File: config.mk
export PLATFORM = asap7
export DESIGN_NAME = max7219_ctrl
export DESIGN_NICKNAME = d
export VERILOG_FILES = /design/src/rtl/max7219_ctrl.sv
export SDC_FILE = /design/constraint.sdc
export NUM_CORES = 1
export LEC_CHECK = 0
export BUFFER_PORTS_ARGS = -buffer_cell BUFx2_ASAP7_75t_R
export CAP_MARGIN = 20
export CORE_ASPECT_RATIO = 0.8
export CORE_MARGIN = 3
export CORE_UTILIZATION = 55
export CORNER = BC
export DETAILED_ROUTE_END_ITERATION = 12
export PLACE_DENSITY = 0.85
export SYNTH_ARGS = -nofsm -noshare
export SYNTH_HDL_FRONTEND = slang
export SYNTH_SLANG_ARGS = --single-unit
File: constraint.sdc
# times in ps, capacitances in fF
create_clock -name clk -period 310 [get_ports clk]
set_input_delay 31 -clock clk [delete_from_list [all_inputs] [get_ports clk]]
set_output_delay 31 -clock clk [all_outputs]
set_load 2 [all_outputs]
File: src/rtl/max7219_ctrl.sv
// max7219_ctrl: MAX7219 init sequencer and dirty-digit refresher driving a byte SPI master.
module max7219_ctrl #(
  parameter logic [3:0] INTENSITY   = 4'h8,
  parameter logic [2:0] SCAN_LIMIT  = 3'h7,
  parameter logic [7:0] DECODE_MODE = 8'h00
) (
  input  logic       clk,
  input  logic       rst,
  input  logic       digit_we,
  input  logic [2:0] digit_addr,
  input  logic [7:0] digit_data,
  output logic       spi_start,
  output logic [7:0] spi_data,
  input  logic       spi_busy,
  input  logic       spi_new_data,
  output logic       cs_n,
  output logic       ready
);
  typedef enum logic [2:0] {INIT, IDLE, LOAD_HI, WAIT_HI, LOAD_LO, WAIT_LO, GAP} state_t;
  state_t state;
  logic [2:0] init_idx, sel;
  logic [15:0] frame, init_frame;
  logic gap_cnt, any_dirty;
  logic [7:0] digits [8];
  logic [7:0] dirty, wr_mask, clr_mask;
  always_comb begin
    init_frame = init_idx == 3'd0 ? 16'h0C00 :
                 init_idx == 3'd1 ? 16'h0F00 :
                 init_idx == 3'd2 ? {8'h09, DECODE_MODE} :
                 init_idx == 3'd3 ? {8'h0B, 5'b0, SCAN_LIMIT} :
                 init_idx == 3'd4 ? {8'h0A, 4'b0, INTENSITY} : 16'h0C01;
  end
  // lowest-index dirty digit wins
  always_comb begin
    sel = '0;
    for (int i = 7; i >= 0; i--) if (dirty[i]) sel = 3'(i);
  end
  assign any_dirty = |dirty;
  assign wr_mask   = digit_we ? 8'(1) << digit_addr : 8'h00;
  // a same-cycle write to the captured digit re-sets its dirty bit
  assign clr_mask  = (state == IDLE && any_dirty) ? 8'(1) << sel : 8'h00;
  always_ff @(posedge clk or posedge rst) begin
    if (rst) begin
      state     <= INIT;
      init_idx  <= '0;
      frame     <= '0;
      gap_cnt   <= 1'b0;
      cs_n      <= 1'b1;
      spi_start <= 1'b0;
      spi_data  <= '0;
      ready     <= 1'b0;
      dirty     <= 8'hFF;
      for (int i = 0; i < 8; i++) digits[i] <= '0;
    end else begin
      dirty     <= (dirty & ~clr_mask) | wr_mask;
      spi_start <= 1'b0;
      if (digit_we) digits[digit_addr] <= digit_data;
      case (state)
        INIT: begin
          frame <= init_frame;
          cs_n  <= 1'b0;
          state <= LOAD_HI;
        end
        IDLE: if (any_dirty) begin
          frame <= {8'(sel) + 8'd1, digits[sel]};
          cs_n  <= 1'b0;
          state <= LOAD_HI;
        end
        LOAD_HI: if (!spi_busy) begin
          spi_start <= 1'b1;
          spi_data  <= frame[15:8];
          state     <= WAIT_HI;
        end
        WAIT_HI: if (spi_new_data) state <= LOAD_LO;
        LOAD_LO: if (!spi_busy) begin
          spi_start <= 1'b1;
          spi_data  <= frame[7:0];
          state     <= WAIT_LO;
        end
        WAIT_LO: if (spi_new_data) begin
          cs_n    <= 1'b1;
          gap_cnt <= 1'b0;
          state   <= GAP;
        end
        GAP: begin
          gap_cnt <= 1'b1;
          if (gap_cnt) begin
            if (ready) state <= IDLE;
            else if (init_idx == 3'd5) begin
              ready <= 1'b1;
              state <= IDLE;
            end else begin
              init_idx <= init_idx + 3'd1;
              state    <= INIT;
            end
          end
        end
        default: state <= INIT;
      endcase
    end
  end
endmodule

==> results of run 1 <==
-- what timing repair did --
| item | CTS | global route |
|---|---|---|
| hold endpoints to repair | 15 | 8 |
| setup buffers | 0 | 0 |
| hold buffers | 2 | 2 |
-- per-stage QoR --
step | hold WS, ps | area [sq um] | util [%] | std cells
detailed placement | 41.05 | 89.73 | 62.12 | 763
CTS | 0.3295 | 91.84 | 63.59 | 781
floorplan | 35.88 | 88.09 | - | 693
finish | 3.369 | 91.99 | 63.69 | 783
global placement | 41.00 | 89.73 | 62.12 | 763
global route | 0.2351 | 91.99 | 63.69 | 783
-- cell type report --
type,instances,area [sq um],share of cell area (%)
inverters,79,3.470,3.772
repair buffers,39,3.149,3.424
well taps,78,2.274,2.473
clock inverters,3,0.2916,0.3170
flip-flops and latches,102,38.67,42.04
tie cells,102,4.461,4.850
clock buffers,13,1.677,1.823
multi-input cells,367,38.00,41.31
-- cells by family (layout without fill, tap and decap cells) --
| logic type | after synthesis | after routing | share of synthesized area [%] |
|---|---|---|---|
| compound gates | 182 | 182 | 25.28 |
| simple gates | 180 | 180 | 19.20 |
| buf+inv | 122 | 134 | 8.329 |
| flops | 102 | 102 | 46.21 |
| xor+xnor | 4 | 4 | 0.7667 |
| fa+ha+maj | 1 | 1 | 0.1568 |
| other cells | 1 | 102 | 0.05227 |
-- where the power goes --
group	total, W	internal [W]	switching [W]
Clock	0.000310	0.000142	0.000168
Combinational	0.000932	0.000455	0.000477
Sequential	0.000739	0.000635	0.000105
Total	0.00198	0.00123	0.000749
-- cells in the final DEF, fill, tap and decap left out, drive strengths merged --
| master | netlist | routed |
|---|---|---|
| AO221 | 20 | 20 |
| TIEHI | 1 | 102 |
| AOI22 | 1 | 1 |
| NAND2 | 101 | 101 |
| DFFASRHQN | 102 | 102 |
| OA211 | 22 | 22 |
| AO22 | 1 | 1 |
| AND2 | 13 | 13 |
| AOI211 | 5 | 5 |
| OAI21 | 8 | 8 |
| AO33 | 2 | 2 |
| AND3 | 15 | 15 |
| INV | 79 | 82 |
| AO21 | 22 | 22 |
| NOR2 | 10 | 10 |
| AOI21 | 7 | 7 |
| XOR2 | 1 | 1 |
| AOI221 | 1 | 1 |
| AO31 | 1 | 1 |
| AO32 | 6 | 6 |
| OR2 | 5 | 5 |
| OA21 | 80 | 80 |
| AND4 | 8 | 8 |
| BUF | 43 | 52 |
| OA22 | 1 | 1 |
| OR3 | 25 | 25 |
| OR4 | 3 | 3 |
| XNOR2 | 3 | 3 |
| MAJ | 1 | 1 |
| OA31 | 5 | 5 |
-- per-layer routing --
metal  vias to the layer above  track usage (%)
M1                        2111                -
M2                        3211            14.02
M3                         398            11.73
M4                          40            2.128
M5                           2            1.739
M6                           0                0
M7                           -                0
-- sequential cells by signal, indices dropped and copies added, names as in the netlist --
signal and cells:
digits 64, state 3, gap_cnt 1, dirty 8, init_idx 3, ready 1
frame 12, spi_data 8, cs_n 1, spi_start 1
-- worst paths after layout --
| kind | from | end | slack, ps | depth (start not counted) |
|---|---|---|---|---|
| max | dirty[2]$_DFF_PP1_ | frame[7]$_DFFE_PP0P_ | 50 | 6 |
| min | digit_data[5] | digits[37]$_DFFE_PP0P_ | 3 | 2 |
| max reg2reg | dirty[2]$_DFF_PP1_ | frame[7]$_DFFE_PP0P_ | 50 | 6 |
| min reg2reg | frame[11]$_DFFE_PP0P_ | frame[11]$_DFFE_PP0P_ | 41 | 1 |
| max in group asynchronous | rst | digits[7]$_DFFE_PP0P_ | 200 | 3 |
| min in group asynchronous | rst | init_idx[0]$_DFFE_PP0P_ | 10 | 2 |
-- worst max-delay path, cell delays in order, from the launching register on --
cell and delay (ps):
DFFASRHQNx1 67, AND3x4 37, AOI22x1 41, BUFx6f 30
OA211x2 25, OR3x1 22, AO32x1 23
==> run metrics, run 1 <==
via count approximately 5.8k; Placer Congestion around 0.57; number of routed nets with antenna violations 0; # H-tree levels 3; die width 19.79 um; hpwl dp 1.238 mm; Final TNS setup 0 ps; Initial DRT Pass Iterations 4; CP arrival between 300 and 400 ps; die area around 340 sq um; top_reg_cell synth DFFASRHQNx1; drt total wl 1.674 mm; Max Cap Violations 0; ranking of synthesized cells by area DFFASRHQNx1 (46%), NAND2x1 (11%), OA21x2 (9.8%); row count 39; fill cell count roughly 750; VDD IR-drop max about 6.3 mV; Root Driver BUFx4; Crit Path Max Fanout 20; most frequent cell after synthesis DFFASRHQNx1; clk buf depth 2; fmax between 3000 and 4000 MHz; startpoint type of the worst setup path register; Worst Skew around 3.8 ps; status finished, final reports clean; DR WL M3 roughly 800 um; IO Port Bufs 26; post-route minimum period 260.4 ps; max-slew violations 0; leakage around 44 nW; Core Footprint 144.4 sq um; CP required between 300 and 400 ps; Rel. slew slack 38.60%; GRT Total Usage approximately 6.1%; Place WS between 60 and 70 ps; CTS tree built; grt total ovfl 0; CTS Buf Count 9; Reg clk slew, reported paths around 23 ps; Post-Syn Area per Cell 0.1413 sq um; final net count approximately 720; Final setup violation count 0; clock sinks 102; Area Growth Syn to Fin 9.932%; async set or reset register ratio after synthesis 100.0%; Yosys reg bits 102; via-per-instance ratio around 7.4; Routed WL per cell ~2.1 um; post_cts resized 0; Starting Density about 58%; Iter 0 DRT Violations 195; post-synth top area share a little under half; first-pass GRT wire length ~2.6 mm; M2 Wirelength 582 um; antenna cells 0; CP Class register to register; Hold Crit Class input pin to register; Worst-Skew Late Latency 51 ps; post-synth cell types 36; cell taking the most area after synthesis DFFASRHQNx1; Critical Path End Type register; period utilisation layout between 80 and 90%; Mapped Area between 80 and 90 sq um; pin count of the biggest net entering global routing between 50 and 60; Slew @ Worst Pin between 150 and 200 ps; Seq/Total Area, Yosys 46.21%; PnR worst setup slack between 40 and 50 ps; vias in the first global route between 5k and 6k; ratio of cells with drive above 1 in the final layout between 20 and 30%; # DRC 0; Hold Vio Cnt, Final 0; die height between 15 and 20 um; Cells after Synth between 500 and 600; I/O Pins 27; RSZ-0062 raised after global routing no; Synth warnings 1; total power around 0.0020 W; Power per Cell Area ~22,000 nW/um^2; routed wl M4 between 200 and 250 um; most frequent cells after synthesis DFFASRHQNx1 (102), NAND2x1 (101), OA21x2 (80)
Power figures use the tool's default switching activity.
==> run 2, diff against run 1 <==
clock period = 220 ps   (was 310 ps; I/O delays follow)
==> run metrics, run 2 (synthesized netlist as in run 1, its figures left out) <==
status finished, final reports clean; grt total ovfl 0 (unchanged); pin count of the biggest net entering global routing 54 (+5.9%); post-route minimum period 217.5 ps (-42.90 ps); via-per-instance ratio 7.354 (about the same); max-slew violations 0 (unchanged); die area 337.1 sq um (unchanged); Hold Crit Class input pin to register; row count 39 (unchanged); Area Growth Syn to Fin 14.08%; Crit Path Max Fanout 7 (-65%); dpl cell area 92.09 sq um (+2.6%); Max Cap Violations 0 (unchanged); Core Footprint 144.4 sq um (unchanged); busiest grt layer M2; drt total wl 1.741 mm (+4.0%); CP required 260 ps (-97 ps); fill cell count 716 (-4.7%); clk buf depth 2 (unchanged); Placer Congestion 0.5583 (-1.5%); antenna cells 0 (unchanged); startpoint type of the worst setup path register; crit path cell chain BUFx3, AND2x2, NAND2x1, OR3x2, NOR2x1, AO33x2, OA31x2; Crit path largest cell delay 63 ps (-3 ps); Final setup violation count 0 (unchanged); PnR worst setup slack 2.502 ps (-47.10 ps); Inst Count DP 788 (+3.3%); number of flip-flops in the largest register 64 (unchanged); CP Class register to register; Starting Density 57.94% (unchanged); die width 19.79 um (unchanged); ratio of cells with drive above 1 in the final layout 31.85% (+4.2 points); Routed WL per cell 2.118 um (-0.93%); Critical Path End Type register; # H-tree levels 3 (unchanged); final net count 755 (+5.4%); # DRC 0 (unchanged); hpwl dp 1.278 mm (+3.2%); Worst Skew 4.845 ps (+1.028 ps); clock sinks 102 (unchanged); CTS tree built; Rel. slew slack 62.00% (+23 points); Iter 0 DRT Violations 180 (-7.7%); Initial DRT Pass Iterations 4 (unchanged); global routing usage on M4 2.279% (+0.15 points); slowest stage cell, crit path DFFASRHQNx1; Power per Cell Area 29,910 nW/um^2 (+39%); CP arrival 257 ps (-50 ps); M3 usage 12.24% (+0.51 points); Worst-Skew Late Latency 53 ps (+2 ps); fmax 4598 MHz (+20%); Post-Layout Cell Count 822 (+5.0%); Reg clk slew, reported paths 27 ps (+4 ps); first-pass GRT wire length 2.745 mm (+4.0%); Most flops, register digits; total power 0.002855 W (+44%); leakage 48.66 nW (+9.8%); Hold WS 2.412 ps (-0.9572 ps); period utilisation layout 98.86% (+15 points); number of routed nets with antenna violations 0 (unchanged); M2 GRT Util 14.29% (+0.27 points); IO Port Bufs 26 (unchanged); Hold Vio Cnt, Final 0 (unchanged); VDD IR-drop max 8.605 mV (+38%); I/O Pins 27 (unchanged); most frequent cells in the layout DFFASRHQNx1 (102), TIEHIx1 (102), NAND2x1 (101), OA21x2 (80), INVx1 (78); Root Driver BUFx4; Place WS 2.277 ps (-60.40 ps); via count 6,045 (+4.9%); GRT Total Usage 6.214% (+0.14 points); vias in the first global route 5,379 (+5.0%); Slew @ Worst Pin 121.6 ps (-74.88 ps); die height 17.03 um (unchanged); post-layout instance area 95.46 sq um (+3.8%); top flop regs digits: 64 flops, frame: 12 flops; CTS Buf Count 9 (unchanged)
[run 2: cell types whose count changed in the layout (fill, tap and decap cells not counted), moves of 2 or more]
cell and change:
BUFx3 +29, BUFx6f +4, BUFx2 +7, BUFx8 -2
[run 2: final timing paths]
check,start,to,slack [ps],cells past startpoint
min reg2reg,frame[11]$_DFFE_PP0P_,frame[11]$_DFFE_PP0P_,41,1
max reg2reg,dirty[2]$_DFF_PP1_,frame[3]$_DFFE_PP0P_,3,7
max in group asynchronous,rst,digits[54]$_DFFE_PP0P_,139,4
max,dirty[2]$_DFF_PP1_,frame[3]$_DFFE_PP0P_,3,7
min,digit_data[1],digits[57]$_DFFE_PP0P_,2,3
min in group asynchronous,rst,frame[11]$_DFFE_PP0P_,4,3
[run 2: power breakdown]
group / switching (W) / internal (W) / leakage [nW] / total (W)
sequential: 0.000147 / 0.000894 / 12.4 / 0.00104
combinational: 0.000691 / 0.000712 / 34.9 / 0.00140
clock: 0.000244 / 0.000167 / 1.37 / 0.000411
[run 2: stage by stage]
| step | util, % | setup TNS, ps |
|---|---|---|
| 2_1_floorplan | - | 0 |
| 3_3_place_gp | 63.76 | 0 |
| 3_5_place_dp | 63.76 | 0 |
| 4_1_cts | 65.49 | 0 |
| 5_1_grt | 66.09 | -2.183 |
| 6_report | 66.09 | 0 |
[run 2: layer usage]
metal	share of wire (%)	routed length [um]	vias to the layer above
M7	0	0	-
M6	0	0	0
M5	2.8	48	0
M4	14	239	42
M3	49	850	454
M2	35	603	3360
M1	-	-	2189
[run 2: worst max-delay path: cells and delay by family (launching register included)]
kind | cells | cell delay (ps)
buf+inv | 1 | 21
flops | 1 | 63
simple gates | 4 | 73
compound gates | 2 | 47
[run 2: timing repair]
action | in CTS | in global routing
hold buffers | 10 | 0
setup buffers | 0 | 8
cloned | 0 | 0
pin swaps | 0 | 3
endpoints found under the setup margin | 1 | 9
resized for setup | 1 | 5
endpoints found under the hold margin | 81 | 0
[run 2: layout make-up]
| class | instances | area (sq um) | area share (%) |
|---|---|---|---|
| inverter | 79 | 3.470 | 3.635 |
| multi-input combinational | 367 | 38.13 | 39.94 |
| tie | 102 | 4.461 | 4.674 |
| timing repair buffer | 78 | 6.707 | 7.026 |
| clock buffer | 12 | 1.400 | 1.466 |
| clock inverter | 4 | 0.3499 | 0.3666 |
| tap | 78 | 2.274 | 2.383 |
| sequential | 102 | 38.67 | 40.51 |
==> run 3, diff against run 2 <==
CAP_MARGIN = 10   (was 20)
CTS_BUF_LIST = BUFx4_ASAP7_75t_R   (was unset)
==> run metrics, run 3 (synthesized netlist as in run 1, its figures left out) <==
Comb pwr share 49.9% (+0.8 points); Hold Crit Class input pin to register; DR top layer M5; ratio of cells with drive above 1 in the final layout 31.85% (unchanged); number of routed nets with antenna violations 0 (unchanged); grt total ovfl 0 (unchanged); fmax 4593 MHz (-0.10%); Worst-Skew Late Latency 52 ps (about the same); Rel. slew slack 61.58% (-0.42 points); Reg clk slew, reported paths 25 ps (-2 ps); Crit path largest cell delay 59 ps (-4 ps); IO Port Bufs 26 (unchanged); Routed WL per cell 2.116 um (-0.11%); die area 337.1 sq um (unchanged); hpwl dp 1.278 mm (unchanged); final net count 755 (unchanged); Reg power frac 37.0% (+0.5 points); Final TNS setup 0 ps (unchanged); first-pass GRT wire length 2.741 mm (-0.15%); clock sinks 102 (unchanged); Crit Path Max Fanout 6 (-1); top flop regs digits: 64 flops, frame: 12 flops; Critical Path End Type register; Placer Congestion 0.5583 (unchanged); die width 19.79 um (unchanged); clk buf depth 2 (unchanged); CP Class register to register; Core Footprint 144.4 sq um (unchanged); flop2flop setup slack 2 ps (about the same); via count 6,029 (-0.26%); vias in the first global route 5,377 (-0.037%); total power 0.002813 W (-1.5%); CP required 269 ps (+9 ps); Clock Power Share 13.1% (-1.3 points); # DRC 0 (unchanged); routed wl M4 236 um (-1.3%); internal power 0.001730 W (-2.4%); Most flops, register digits; I/O Pins 27 (unchanged); # H-tree levels 3 (unchanged); crit path cell chain AND4x2, OR4x1, AND4x2, OA211x2, OR4x1, OA31x2; Power per Cell Area 29,550 nW/um^2 (-1.2%); M2 Wirelength 606 um (+0.50%); die height 17.03 um (unchanged); row count 39 (unchanged); startpoint type of the worst setup path register; sw power 0.001083 W (+0.12%); Slew @ Worst Pin 123.0 ps (+1.358 ps); Sw Ratio 38.51% (+0.61 points); Max Cap Violations 0 (unchanged); pin count of the biggest net entering global routing 54 (unchanged); Iter 0 DRT Violations 188 (+4.4%); via-per-instance ratio 7.335 (-0.26%); antenna cells 0 (unchanged); status finished, final reports clean; CTS tree built; Worst Skew 4.357 ps (-0.4880 ps); number of flip-flops in the largest register 64 (unchanged); VDD IR-drop max 7.791 mV (-9.5%); most frequent cells in the layout DFFASRHQNx1 (102), TIEHIx1 (102), NAND2x1 (101), OA21x2 (80), INVx1 (78); Initial DRT Pass Iterations 4 (unchanged); slowest stage cell, crit path DFFASRHQNx1; GRT Total Usage 6.214% (unchanged); Area Growth Syn to Fin 13.76%; Hold Vio Cnt, Final 0 (unchanged); Starting Density 57.94% (unchanged); CTS Buf Count 9 (unchanged); post-route minimum period 217.7 ps (+0.2200 ps); leakage 48.38 nW (-0.58%); drt total wl 1.739 mm (-0.11%); DR WL M3 848 um (-0.24%); max-slew violations 0 (unchanged); Final setup violation count 0 (unchanged); period utilisation layout 98.96% (+0.10 points); CP arrival 267 ps (+10 ps); Root Driver BUFx4
[run 3: cell types whose count changed in the layout (fill, tap and decap cells not counted)]
cell	before	now
BUFx8	1	0
BUFx4	9	10
BUFx2	37	36
INVx2	1	3
BUFx12	1	0
[run 3: worst paths after layout]
check / start / endpoint / depth (start not counted)
max: dirty[4]$_DFF_PP1_ / frame[3]$_DFFE_PP0P_ / 6
min: digit_data[1] / digits[57]$_DFFE_PP0P_ / 3
max reg2reg: dirty[4]$_DFF_PP1_ / frame[3]$_DFFE_PP0P_ / 6
min reg2reg: frame[11]$_DFFE_PP0P_ / frame[11]$_DFFE_PP0P_ / 1
max in group asynchronous: rst / digits[54]$_DFFE_PP0P_ / 4
min in group asynchronous: rst / frame[11]$_DFFE_PP0P_ / 3
[run 3: metrics by stage]
step / setup slack [ps] / instances / utilization, % / area [sq um] / hold slack, ps
2_1_floorplan: 7.819 / 693 / - / 88.11 / 26.88
3_3_place_gp: 5.526 / 788 / 63.76 / 92.09 / 40.88
3_5_place_dp: 2.277 / 788 / 63.76 / 92.09 / 40.97
4_1_cts: 0.6331 / 814 / 65.30 / 94.32 / 1.117
5_1_grt: -1.159 / 822 / 65.91 / 95.19 / 1.004
6_report: 2.282 / 822 / 65.91 / 95.19 / 3.170
[run 3: layer usage]
layer | global-route usage, % | vias to the layer above
M2 | 14.26 | 3328
M7 | 0 | -
M5 | 1.487 | 0
M6 | 0 | 0
M4 | 2.279 | 40
M3 | 12.21 | 472
M1 | - | 2189
[run 3: area by class of cell]
class | instances | area (sq um)
tap | 78 | 2.274
clock buffer | 10 | 1.021
sequential | 102 | 38.67
inverter | 79 | 3.470
clock inverter | 6 | 0.4666
fill | 716 | 49.24
multi-input combinational | 367 | 38.13
tie | 102 | 4.461
timing repair buffer | 78 | 6.707
[run 3: power by group through the flow]
stage	Sequential [W]	Clock, W	Combinational, W
final	0.00104	0.000367	0.00140
after detailed placement	0.00106	0	0.00136
after floorplan	0.00103	0	0.00120
after global routing	0.00105	0.000384	0.00146
after global placement	0.00106	0	0.00134
after CTS	0.00104	0.000368	0.00137
[run 3: repair_timing]
item                                   4_1_cts  5_1_grt
pin swaps                                    0        3
setup endpoints to repair                    3        9
gates resized for setup                      1        5
endpoints found under the hold margin       81        0
hold buffers                                10        0
setup buffers                                0        8
[run 3: worst max-delay path, delay by kind of cell, from the launching register on]
| kind | cells | cell delay [ps] |
|---|---|---|
| compound gates | 2 | 44 |
| flops | 1 | 59 |
| simple gates | 4 | 112 |
